File: config.mk
export PLATFORM = asap7
export DESIGN_NAME = alu_op_issuer
export DESIGN_NICKNAME = d
export VERILOG_FILES = /design/src/rtl/alu_op_issuer.sv
export SDC_FILE = /design/constraint.sdc
export NUM_CORES = 1
export LEC_CHECK = 0
export ABC_AREA = 1
export BUFFER_PORTS_ARGS = -buffer_cell BUFx2_ASAP7_75t_R
export CELL_PAD_IN_SITES_DETAIL_PLACEMENT = 0
export CELL_PAD_IN_SITES_GLOBAL_PLACEMENT = 1
export CORE_MARGIN = 1
export CORE_UTILIZATION = 41
export CORNER = WC
export CTS_CLUSTER_SIZE = 12
export DETAILED_ROUTE_END_ITERATION = 10
export MAX_ROUTING_LAYER = M5
export PLACE_DENSITY = 0.85
export SLEW_MARGIN = 5
export SYNTH_ARGS = -nofsm -noshare
export SYNTH_HDL_FRONTEND = slang
export SYNTH_SLANG_ARGS = --single-unit
File: constraint.sdc
# times in ps, capacitances in fF
create_clock -name clock -period 820 [get_ports clock]
set_input_delay 82 -clock clock [delete_from_list [all_inputs] [get_ports clock]]
set_output_delay 82 -clock clock [all_outputs]
set_load 5 [all_outputs]
File: src/rtl/alu_op_issuer.sv
// Issues one-hot ALU requests to a combinational ALU; ALU_OP_ISSUER_ERR_EN rejects non-one-hot ops.
// Latency: response valid at the third edge after acceptance (first edge for rejected ops).
// Backpressure: RESP holds until rsp_ready; req_ready only in IDLE, no queueing.
module alu_op_issuer (
  input  logic        clock,
  input  logic        reset,
  input  logic        req_valid,
  output logic        req_ready,
  input  logic [5:0]  req_op,
  input  logic [31:0] req_a,
  input  logic [31:0] req_b,
  input  logic [4:0]  req_shamt,
  output logic [4:0]  ctrl_ALUopcode,
  output logic [31:0] data_operandA,
  output logic [31:0] data_operandB,
  output logic [4:0]  ctrl_shiftamt,
  input  logic [31:0] alu_result,
  input  logic        alu_overflow,
  output logic        rsp_valid,
  input  logic        rsp_ready,
  output logic [31:0] rsp_data,
  output logic        rsp_overflow,
  output logic        rsp_err
);

  localparam logic [4:0] OPC_ADD = 5'b00000;
  localparam logic [4:0] OPC_SUB = 5'b00001;
  localparam logic [4:0] OPC_AND = 5'b00010;
  localparam logic [4:0] OPC_OR  = 5'b00011;
  localparam logic [4:0] OPC_SLL = 5'b00100;
  localparam logic [4:0] OPC_SRA = 5'b00101;

  typedef enum logic [1:0] {IDLE, ISSUE, CAPTURE, RESP} state_t;

  state_t     state;
  logic       ovf_en;
  logic       err_q;
  logic [4:0] sel_opc;
  logic       sel_shift;
  logic       sel_ovf;
  logic       req_bad;

  // Lowest set bit wins; an empty op falls back to ADD.
  function automatic logic [4:0] encode_op(input logic [5:0] op);
    if      (op[0]) encode_op = OPC_ADD;
    else if (op[1]) encode_op = OPC_SUB;
    else if (op[2]) encode_op = OPC_AND;
    else if (op[3]) encode_op = OPC_OR;
    else if (op[4]) encode_op = OPC_SLL;
    else if (op[5]) encode_op = OPC_SRA;
    else            encode_op = OPC_ADD;
  endfunction

  always_comb begin
    sel_opc   = encode_op(req_op);
    sel_shift = (sel_opc == OPC_SLL) || (sel_opc == OPC_SRA);
    sel_ovf   = (sel_opc == OPC_ADD) || (sel_opc == OPC_SUB);
`ifdef ALU_OP_ISSUER_ERR_EN
    req_bad   = !((req_op != 6'd0) && ((req_op & (req_op - 6'd1)) == 6'd0));
`else
    req_bad   = 1'b0;
`endif
  end

  assign rsp_err = err_q;

  always_ff @(posedge clock) begin
    if (reset) begin
      state          <= IDLE;
      req_ready      <= 1'b1;
      rsp_valid      <= 1'b0;
      rsp_data       <= 32'd0;
      rsp_overflow   <= 1'b0;
      err_q          <= 1'b0;
      ovf_en         <= 1'b0;
      ctrl_ALUopcode <= OPC_ADD;
      data_operandA  <= 32'd0;
      data_operandB  <= 32'd0;
      ctrl_shiftamt  <= 5'd0;
    end else begin
      case (state)
        IDLE: begin
          if (req_valid) begin
            req_ready <= 1'b0;
            if (req_bad) begin
              // Rejected ops bypass the ALU entirely; its ports stay parked at 0.
              state        <= RESP;
              rsp_valid    <= 1'b1;
              rsp_data     <= 32'd0;
              rsp_overflow <= 1'b0;
              err_q        <= 1'b1;
            end else begin
              state          <= ISSUE;
              err_q          <= 1'b0;
              ovf_en         <= sel_ovf;
              ctrl_ALUopcode <= sel_opc;
              data_operandA  <= req_a;
              data_operandB  <= req_b;
              ctrl_shiftamt  <= sel_shift ? req_shamt : 5'd0;
            end
          end
        end
        ISSUE: begin
          state <= CAPTURE;
        end
        CAPTURE: begin
          state          <= RESP;
          rsp_valid      <= 1'b1;
          rsp_data       <= alu_result;
          rsp_overflow   <= alu_overflow & ovf_en;
          ctrl_ALUopcode <= OPC_ADD;
          data_operandA  <= 32'd0;
          data_operandB  <= 32'd0;
          ctrl_shiftamt  <= 5'd0;
        end
        RESP: begin
          if (rsp_ready) begin
            state     <= IDLE;
            rsp_valid <= 1'b0;
            req_ready <= 1'b1;
          end
        end
        default: begin
          state     <= IDLE;
          req_ready <= 1'b1;
          rsp_valid <= 1'b0;
        end
      endcase
    end
  end

endmodule
### After elaboration in Yosys (flattened, before gate mapping)

Cells that the tools add are included.

| word-level totals | value |
|---|---|
| register bits after elaboration | 112 |
| bits of input ports | 112 |
| output and inout port bits | 110 |
| logic and storage cells | 54 |

| operators by class | value |
|---|---|
| eq/ne operators | 8 |
| mux-type cells | 23 |
| bitwise gates (word level) | 1 |
| reductions and logical operators | 12 |

Operators by type and width:

| cell | count |
|---|---|
| 32-bit one-hot mux with 2 select lines | 2 |
| 32-bit two-way mux | 2 |
| 5-bit one-hot mux with 2 select lines | 2 |
| 3-bit two-way mux | 6 |
| 5-bit two-way mux | 3 |
| 5-bit by 3-bit equality test with 1-bit output (second input constant) | 2 |
| 2-bit one-hot mux with 4 select lines | 1 |
| 2-bit AND reduction | 4 |
| 2-bit nonzero test | 3 |
| 5-bit by 1-bit equality test with 1-bit output (second input constant) | 1 |
| 5-bit logical NOT | 1 |
| 2-bit equality test (second input constant) | 2 |
| 2-bit two-way mux | 2 |
| 2-bit inequality test (second input constant) | 2 |
| 1-bit one-hot mux with 2 select lines | 2 |
| 1-bit two-way mux | 3 |
| 3-bit AND reduction | 1 |
| 2-bit by 1-bit equality test with 1-bit output (second input constant) | 1 |
| 2-bit logical NOT | 1 |
| 1-bit logical OR | 2 |
| 1-bit bitwise AND | 1 |

### Logic depth before layout (Yosys ltp)

Gate-level depths: netlist (run 1).

| depth | value |
|---|---|
| word-level depth | 11 |
| depth in mapped cells | 7 |
| gate-level depth less buffers | 5 |

### Worst setup path before layout (run 1)

Ideal clock, no wire load.

| timing | value |
|---|---|
| path kind | register -> register |
| start | register state[1] |
| end | register rsp_data[10] |
| library setup time | 26.8 ps |
| data arrival time | 282.6 ps |
| data required time | 793.2 ps |
| slack | 510.5 ps |
| stages on the path, launching flop included | 8 |
| buffers on the path | 4 |
| clock period less this slack | 309.5 ps |
| path through | DFFHQNx1 BUFx6f INVx5 NAND2x2 BUFx12f BUFx6f OA211x2 BUFx6f |

| on the way | value |
|---|---|
| cells in the longest elaborated chain, start to end | 1 |

RTL lines:

| what | RTL line | source |
|---|---|---|
| start: declaration | 35 | `state_t state;` |
| start signal: assignment | 69 | `state <= IDLE;` |
| start signal: assignment | 87 | `state <= RESP;` |
| start signal: assignment | 93 | `state <= ISSUE;` |
| 2-bit equality test | 81 | `case (state)` |
| end signal: assignment | 109 | `rsp_data <= alu_result;` |
| end: declaration | 21 | `output logic [31:0] rsp_data,` |

No other way between the ends.
A chain may end at the register's enable or synchronous reset.

### Worst setup path in the final report (run 1)

| timing | value |
|---|---|
| start | register state[1] |
| end | register data_operandB[13] |

| on the way | value |
|---|---|
| cells in the longest elaborated chain, start to end | 3 |
| elaborated cells on any way between the ends | 6 |
| classes of those cells | 2 x eq/ne; 1 x mux; 3 x reduce/logical |

RTL lines:

| what | RTL line | source |
|---|---|---|
| 2-bit equality test or 2-bit logical NOT (tied branches) | 81 |  |
| 2-bit nonzero test (no line) or 2-bit inequality test (tied branches) | -- |  |
| 2-bit AND reduction (no line) | -- |  |
| end signal: assignment | 98 | `data_operandB <= req_b;` |
| end: declaration | 15 | `output logic [31:0] data_operandB,` |

Parallel ways exist; a longest one is shown, timed or not.

==> results of run 1 <==
power groups by stage:
stage | Sequential (mW) | Clock, mW | Combinational (mW)
2_1_floorplan | 0.147 | 0 | 0.0710
3_3_place_gp | 0.148 | 0 | 0.0772
3_5_place_dp | 0.148 | 0 | 0.0779
4_1_cts | 0.143 | 0.0686 | 0.0782
5_1_grt | 0.143 | 0.0722 | 0.0815
6_report | 0.143 | 0.0673 | 0.0778
cells in the mapped netlist, drive strengths merged (2+ instances only):
library cell    n  area [um^2]
AO21            5        0.437
AOI21          12         1.40
AOI22          64         9.33
BUF            70         8.86
DFFHQN        110         32.1
INV           114         5.09
NAND2          45         3.99
NAND3           6         1.09
NOR2           72         6.30
OA211          32         3.73
OAI21           2        0.233
worst reg2reg max path: stages, from the launching register on:
cell and delay, ps:
DFFHQNx1 142, NAND3x2 52, INVx4 95, BUFx2 144, AOI22x1 35, NOR2x1 21
area by class of cell:
| cell class | instances | area, um^2 |
|---|---|---|
| Clock buffer | 13 | 1.47 |
| Clock inverter | 3 | 0.292 |
| Fill cell | 912 | 90.3 |
| Inverter | 114 | 5.09 |
| Multi-Input combinational cell | 242 | 26.9 |
| Sequential cell | 110 | 32.1 |
| Tap cell | 98 | 2.86 |
| Tie cell | 3 | 0.131 |
| Timing Repair Buffer | 226 | 16.6 |
metrics by stage:
step,utilization (%),area [um^2],hold slack (ps),worst slack [ps]
after floorplan,-,73.1,91.5,511
after detailed placement,47.5,83.5,96.3,325
after global routing,48.6,85.4,0.400,293
after global placement,47.5,83.5,96.0,342
after CTS,48.5,85.3,3.83,313
final,48.6,85.4,9.03,307
kinds of logic (layout without fill, tap and decap cells):
logic type,Yosys count,in the layout
other,1,3
DFF,110,110
buffers and inverters,184,356
and+or+nand+nor,126,126
AOI/OAI and AO/OA,116,116
worst min-delay path by stage:
| stage | from | endpoint | slack, ps | cells after the start |
|---|---|---|---|---|
| 2_1_floorplan | req_a[0] | data_operandA[0]$_SDFFE_PP0P_ | 92 | 2 |
| 3_3_place_gp | data_operandB[17]$_SDFFE_PP0P_ | data_operandB[17]$_SDFFE_PP0P_ | 96 | 3 |
| 3_5_place_dp | data_operandA[26]$_SDFFE_PP0P_ | data_operandA[26]$_SDFFE_PP0P_ | 96 | 3 |
| 4_1_cts | req_b[25] | data_operandB[25]$_SDFFE_PP0P_ | 4 | 3 |
| 5_1_grt | req_b[10] | data_operandB[10]$_SDFFE_PP0P_ | 0.4 | 3 |
| 6_report | req_a[9] | data_operandA[9]$_SDFFE_PP0P_ | 9 | 3 |
layer usage:
layer	GRT usage [%]	vias to the layer above	routed length, um	share of wire, %
M2	16.0	2451	551	37
M7	-	-	0	0
M1	-	1983	-	-
M5	4.02	0	132	8.9
M6	-	0	0	0
M3	13.6	305	635	43
M4	3.66	137	157	11
timing repair:
action | in CTS | in global routing
resized for setup | 0 | 0
hold buffers | 0 | 2
hold endpoints to repair | 0 | 2
registers in the layout (all words and copies together), names as in the netlist, 2 cells and up:
name,count
state,2
data_operandB,32
ctrl_ALUopcode,3
rsp_data,32
data_operandA,32
ctrl_shiftamt,5
==> out/results.tsv, run 1 <==
metric	value	unit
status	complete, no violations	
relSlewSlack	12.2	%
p_switching	93.7	uW
async_reset_ff_share	0	%
synth_comb_area_leader	compound AO/OA/AOI/OAI gates	
yosysSeqAreaShare	44.0	%
worstSetupPathType	reg -> reg	
cp_max_fo	55	
cp_data_arrival_time	586	ps
grt_pass1_wl	2260	um
wl_per_cell	1.83	um
cp_top_family	buffers and inverters	
grt_pass1_vias	4825	
synth.avg_cell_area	0.136	um^2
crit_end	data_operandB[13]$_SDFFE_PP0P_	
die_y	15.3	um
crit_required	894	ps
numCtsBuffers	9	
clk_pin_slew_worst_paths	48	ps
start_kind	flip-flop	
synth-xor-area-share	0	%
fmax	1950	MHz
critPathMaxStageDelay	142	ps
core	176	um^2
track_usage	9.78	%
ys_warn_count	1	
clock_path_buffers	2	
critPathLaunch	state[1]$_SDFFE_PP0P_	
reg2reg_from	state[1]$_SDFFE_PP0P_	
setup_tns	0	ps
period_share	62.5	%
ys_ff_latch	110	
reg2reg_depth	5	
drv_cap	0	
cp.depth	5	
synth-simple-area-share	16.0	%
layout_common_cells	221 x BUFx2, 112 x INVx1, 110 x DFFHQNx1	
synth-compound-area-share	20.9	%
sw_frac_of_total	32.6	%
timing.final.hold_violations	0	
routed_wl	1480	um
cellLeakagePower	1020	nW
reg2reg_to	data_operandB[13]$_SDFFE_PP0P_	
drv_slew	0	
ios	222	
grt_overflow_total	0	
ys_types	24	
synthAdderAreaFrac	0	%
setup_violations	0	
fin_skew	6.67	ps
dieArea	235	um^2
post-cts-setup-buffer-count	0	
vias	4876	
worstPathCellList	NAND3x2 -> INVx4 -> BUFx2 -> AOI22x1 -> NOR2x1	
initial_utilization	41.5	%
area_growth	17.1	%
die_w	15.3	um
critPathCaptureType	flip-flop	
core.rowCount	49	
ys.flop_type	DFFHQNx1	
place.gp.congestion	0.598	
initialDrtViolationCount	89	
ir_drop	0.955	mV
clockRootBuffer	BUFx4	
drive_gt1_share	39.5	%
tightest_slew	281	ps
hold_class	in -> reg	
grt_max_degree	56	
seq_power_share	49.5	%
final_cells	809	
post-route-min-period	513	ps
firstDrtPassIters	2	
dp_hpwl	1130	um
cts_htree_levels	3	
avgViaCountPerCell	6.03	
place_inst	791	
syn-cell-area	73.0	um^2
clk_latency	97	ps
layout.nets	818	
worst-path-buf-inv	2	
cp_slowest_cell	DFFHQNx1	
synthCells	537	
power_density	3370	nW/um^2
clkPwrFrac	23.4	%
antenna_left	0	
drc_errors	0	
portBuffers	218	
power	288	uW
layout_commonest_cell	BUFx2	
power_frac_comb	27.1	%
num_antenna_cells	0	
cts_tree	built	
internal_power	193	uW
r2r_setup_slack	307	ps
clock_sinks	110	
rsz0062_at_grt	no	
Note: power is estimated with default switching activity, not from simulation.
==> inputs of run 2 (changes only) <==
- CORE_UTILIZATION: 41 -> 38
- PLACE_DENSITY: 0.85 -> 0.8
- clock period: 820 -> 540 ps (I/O delays scaled with it)
==> run 2 against run 1 <==
Critical endpoint is now data_operandB[19]$_SDFFE_PP0P_. Total power increased by 57%. Global-route usage is 0.15 points higher. Design area grew 9.7%. Utilization grew 0.62 points. Clock skew shrank 0.38 ps. Largest power group unchanged. Die area is 6.8% higher. Combinational power up 65%. Worst hold slack lost 1.6 ps.
==> out/results.tsv, run 2 (same netlist as run 1, synthesis figures left out) <==
metric	value	unit
vias	5343	
post-place-ws	139	ps
place.gp.congestion	0.601	
wl_per_cell	1.71	um
dp_hpwl	1170	um
cts_htree_levels	3	
ios	222	
antenna_left	0	
internal_power	309	uW
portBuffers	218	
avgViaCountPerCell	5.81	
period_share	76.8	%
setup_tns	0	ps
layout.nets	925	
drc_errors	0	
layout_common_cells	328 x BUFx2, 112 x INVx1, 110 x DFFHQNx1	
start_kind	flip-flop	
die_y	15.9	um
layout_commonest_cell	BUFx2	
holdPathStages	4	
relSlewSlack	33.4	%
worstPathCellList	INVx5 -> OAI21x1 -> BUFx3 -> AOI22x1 -> NOR2x1	
tightest_slew	213	ps
core.rowCount	51	
drv_cap	0	
cts_tree	built	
drive_gt1_share	47.4	%
setup_violations	0	
p_switching	143	uW
fin_skew	6.29	ps
clockRootBuffer	BUFx4	
sw_frac_of_total	31.6	%
crit_required	612	ps
power	453	uW
ctsResizeCount	0	
routed_wl	1570	um
numCtsBuffers	9	
reg2reg_depth	5	
critPathCaptureType	flip-flop	
largestRegisters	data_operandA (32), data_operandB (32), rsp_data (32)	
status	complete, no violations	
clkPwrFrac	23.9	%
rsz0062_at_grt	no	
cellLeakagePower	1130	nW
grt_pass1_vias	5411	
area_growth	28.4	%
fin_ws	125	ps
cp_data_arrival_time	486	ps
track_usage	9.93	%
power_frac_comb	28.3	%
grt_max_degree	40	
initialDrtViolationCount	134	
ir_drop	1.46	mV
critPathMaxStageDelay	141	ps
dieArea	251	um^2
grt_pass1_wl	2490	um
hold_class	in -> reg	
cp_max_fo	22	
post-route-min-period	415	ps
grt_overflow_total	0	
placed_area	84.2	um^2
power_density	4830	nW/um^2
fin_area	93.7	um^2
drv_slew	0	
core	190	um^2
cp_slowest_cell	DFFHQNx1	
die_w	15.9	um
initial_utilization	38.3	%
clock_path_buffers	2	
clk_pin_slew_worst_paths	47	ps
worstSetupPathType	reg -> reg	
fmax	2410	MHz
seq_power_share	47.8	%
post-route-util	49.2	%
timing.final.hold_violations	0	
num_antenna_cells	0	
firstDrtPassIters	3	
clock_sinks	110	
clk_latency	96	ps
run 2: metrics by stage:
stage	std cells	hold slack (ps)
after floorplan	539	63.5
after global placement	799	92.0
after detailed placement	799	92.2
after CTS	918	0.319
after global routing	920	0.177
final	920	7.47
run 2: timing repair:
action                                  CTS  global route
hold buffers                            103             2
setup buffers                             0             0
endpoints found under the hold margin   103             2
endpoints found under the setup margin    0             0
run 2: routing by layer:
layer	vias to the layer above	GRT usage, %	routed length [um]
M7	-	-	0
M6	0	-	0
M5	0	3.52	119
M4	139	2.93	148
M3	318	14.5	699
M2	2689	16.6	602
M1	2197	-	-
run 2: area by class of cell:
cell class | count | area (um^2)
inverters | 114 | 5.09
clock inverters | 1 | 0.102
clock buffers | 15 | 1.81
multi-input cells | 242 | 26.9
well taps | 102 | 2.97
tie cells | 3 | 0.131
fillers | 989 | 96.6
repair buffers | 333 | 24.6
flip-flops and latches | 110 | 32.1
run 2: critical path, delay by kind of cell (launching register included):
kind | cells | cell delay [ps]
flip-flops | 1 | 141
buffers and inverters | 2 | 123
AO/OA/AOI/OAI | 2 | 89
AND/OR/NAND/NOR | 1 | 22
run 2: worst paths after layout:
| path | slack, ps | startpoint | end |
|---|---|---|---|
| setup / recovery | 125 | state[1]$_SDFFE_PP0P_ | data_operandB[19]$_SDFFE_PP0P_ |
| hold / removal | 7 | req_b[31] | data_operandB[31]$_SDFFE_PP0P_ |
| setup reg to reg | 125 | state[1]$_SDFFE_PP0P_ | data_operandB[19]$_SDFFE_PP0P_ |
| hold reg to reg | 96 | data_operandB[0]$_SDFFE_PP0P_ | data_operandB[0]$_SDFFE_PP0P_ |
run 2: power groups by stage:
stage	clock, mW	sequential (mW)	combinational, mW
final	0.108	0.216	0.128
after global routing	0.116	0.217	0.134
after CTS	0.110	0.216	0.129
after detailed placement	0	0.225	0.119
after global placement	0	0.225	0.118
after floorplan	0	0.223	0.108
==> inputs of run 3 (changes only) <==
- clock period: 540 -> 398 ps (I/O delays scaled with it)
==> run 3 against run 2 <==
First-iteration DRC count down 19%. Sequential share of layout area down 2.2 points. Maximum frequency grew 9.2%. Critical endpoint is now ctrl_shiftamt[2]$_SDFFE_PP0P_. Largest cell class unchanged. Highest routed layer unchanged.
==> out/results.tsv, run 3 (same netlist as run 1, synthesis figures left out) <==
metric	value	unit
status	complete, no violations	
vias	5784	
crit_required	502	ps
ios	222	
drv_slew	0	
grt_max_degree	49	
grt_pass1_vias	6015	
setup_tns	0	ps
setup_violations	0	
fin_skew	6.55	ps
layout.nets	1011	
dieArea	251	um^2
power_density	6270	nW/um^2
core.rowCount	51	
cellLeakagePower	1220	nW
reg2reg_from	state[0]$_SDFFE_PP0P_	
clk_pin_slew_worst_paths	48	ps
firstDrtPassIters	4	
drv_cap	0	
cts_tree	built	
cp_data_arrival_time	483	ps
dp_hpwl	1190	um
tightest_slew	199	ps
relSlewSlack	37.9	%
post-route-min-period	380	ps
routed_wl	1680	um
core	190	um^2
ir_drop	2.20	mV
largestRegisters	data_operandA (32), data_operandB (32), rsp_data (32)	
layout_commonest_cell	BUFx2	
clk_latency	97	ps
track_usage	10.5	%
die_y	15.9	um
avgViaCountPerCell	5.75	
clockRootBuffer	BUFx4	
initialDrtViolationCount	109	
portBuffers	218	
place.gp.congestion	0.594	
grt_pass1_wl	2650	um
fmax	2630	MHz
cp_max_fo	6	
drive_gt1_share	52.4	%
rsz0062_at_grt	no	
num_antenna_cells	0	
clock_sinks	110	
antenna_left	0	
critPathLaunch	state[0]$_SDFFE_PP0P_	
grt_overflow_total	0	
timing.final.hold_violations	0	
layout_common_cells	410 x BUFx2, 112 x INVx1, 110 x DFFHQNx1	
start_kind	flip-flop	
hold_class	in -> reg	
clock_path_buffers	2	
m3_length	780	um
worstSetupPathType	reg -> reg	
post-route-util	52.6	%
numCtsBuffers	9	
cts_htree_levels	3	
wl_per_cell	1.67	um
critPathCaptureType	flip-flop	
drt-m2-wl	620	um
area_growth	37.2	%
period_share	95.4	%
fillerInstances	925	
post-cts-setup-buffer-count	0	
die_w	15.9	um
drc_errors	0	
dr_wl_m4	149	um
min_from	req_op[0]	
initial_utilization	38.3	%
run 3: changes by cell type in the layout (fill, tap and decap cells not counted), sizes merged:
cell / change
BUF: +82
INV: +4
run 3: path summary, 6_finish.rpt:
check	slack (ps)	cells after the start	endpoint
min	7	4	ctrl_ALUopcode[1]$_SDFFE_PP0P_
min reg2reg	96	3	data_operandB[6]$_SDFFE_PP0P_
max	18	6	ctrl_shiftamt[2]$_SDFFE_PP0P_
max reg2reg	18	6	ctrl_shiftamt[2]$_SDFFE_PP0P_
run 3: final cells by class:
class                           count  area, um^2  share of cell area [%]
Clock buffer                       11        1.43                    1.43
Tie cell                            3       0.131                   0.131
Tap cell                          102        2.97                    2.97
Sequential cell                   110        32.1                    32.0
Inverter                          114        5.09                    5.08
Timing Repair Buffer              419        31.1                    31.0
Multi-Input combinational cell    242        26.9                    26.9
Clock inverter                      5       0.481                   0.480
run 3: power breakdown:
part	leakage [nW]	total, mW	internal (mW)	switching [mW]
Combinational	895	0.187	0.0785	0.108
Clock	33.8	0.147	0.0600	0.0871
Sequential	294	0.293	0.284	0.00912
Total	1220	0.628	0.422	0.204
run 3: stage by stage:
| step | hold WS, ps | power (mW) | std cells | setup slack [ps] | cell area (um^2) |
|---|---|---|---|---|---|
| 2_1_floorplan | 49.3 | 0.448 | 539 | 88.5 | 73.1 |
| 3_3_place_gp | 77.8 | 0.467 | 806 | 50.6 | 84.8 |
| 3_5_place_dp | 77.9 | 0.468 | 806 | 46.4 | 84.8 |
| 4_1_cts | -19.4 | 0.629 | 987 | 18.7 | 98.8 |
| 5_1_grt | 0.607 | 0.648 | 1006 | 5.50 | 100 |
| 6_report | 7.25 | 0.628 | 1006 | 18.2 | 100 |
run 3: routing by layer:
metal | up-vias | track usage (%) | share of wire [%]
M4 | 134 | 3.08 | 8.9
M2 | 2945 | 16.4 | 37
M6 | 0 | - | 0
M5 | 0 | 3.97 | 7.6
M3 | 336 | 16.0 | 47
M7 | - | - | 0
M1 | 2369 | - | -
run 3: what timing repair did:
action                                  CTS  global route
resized for setup                         0             0
hold endpoints to repair                109            20
endpoints found under the setup margin    0             0
hold buffers                            165            19
run 3: critical path, stage by stage (launching register included):
cell and delay [ps]:
DFFHQNx1 132, NAND3x2 52, BUFx2 51, NOR2x1 57, NAND3x1 39, AOI21x1 19, BUFx2 33
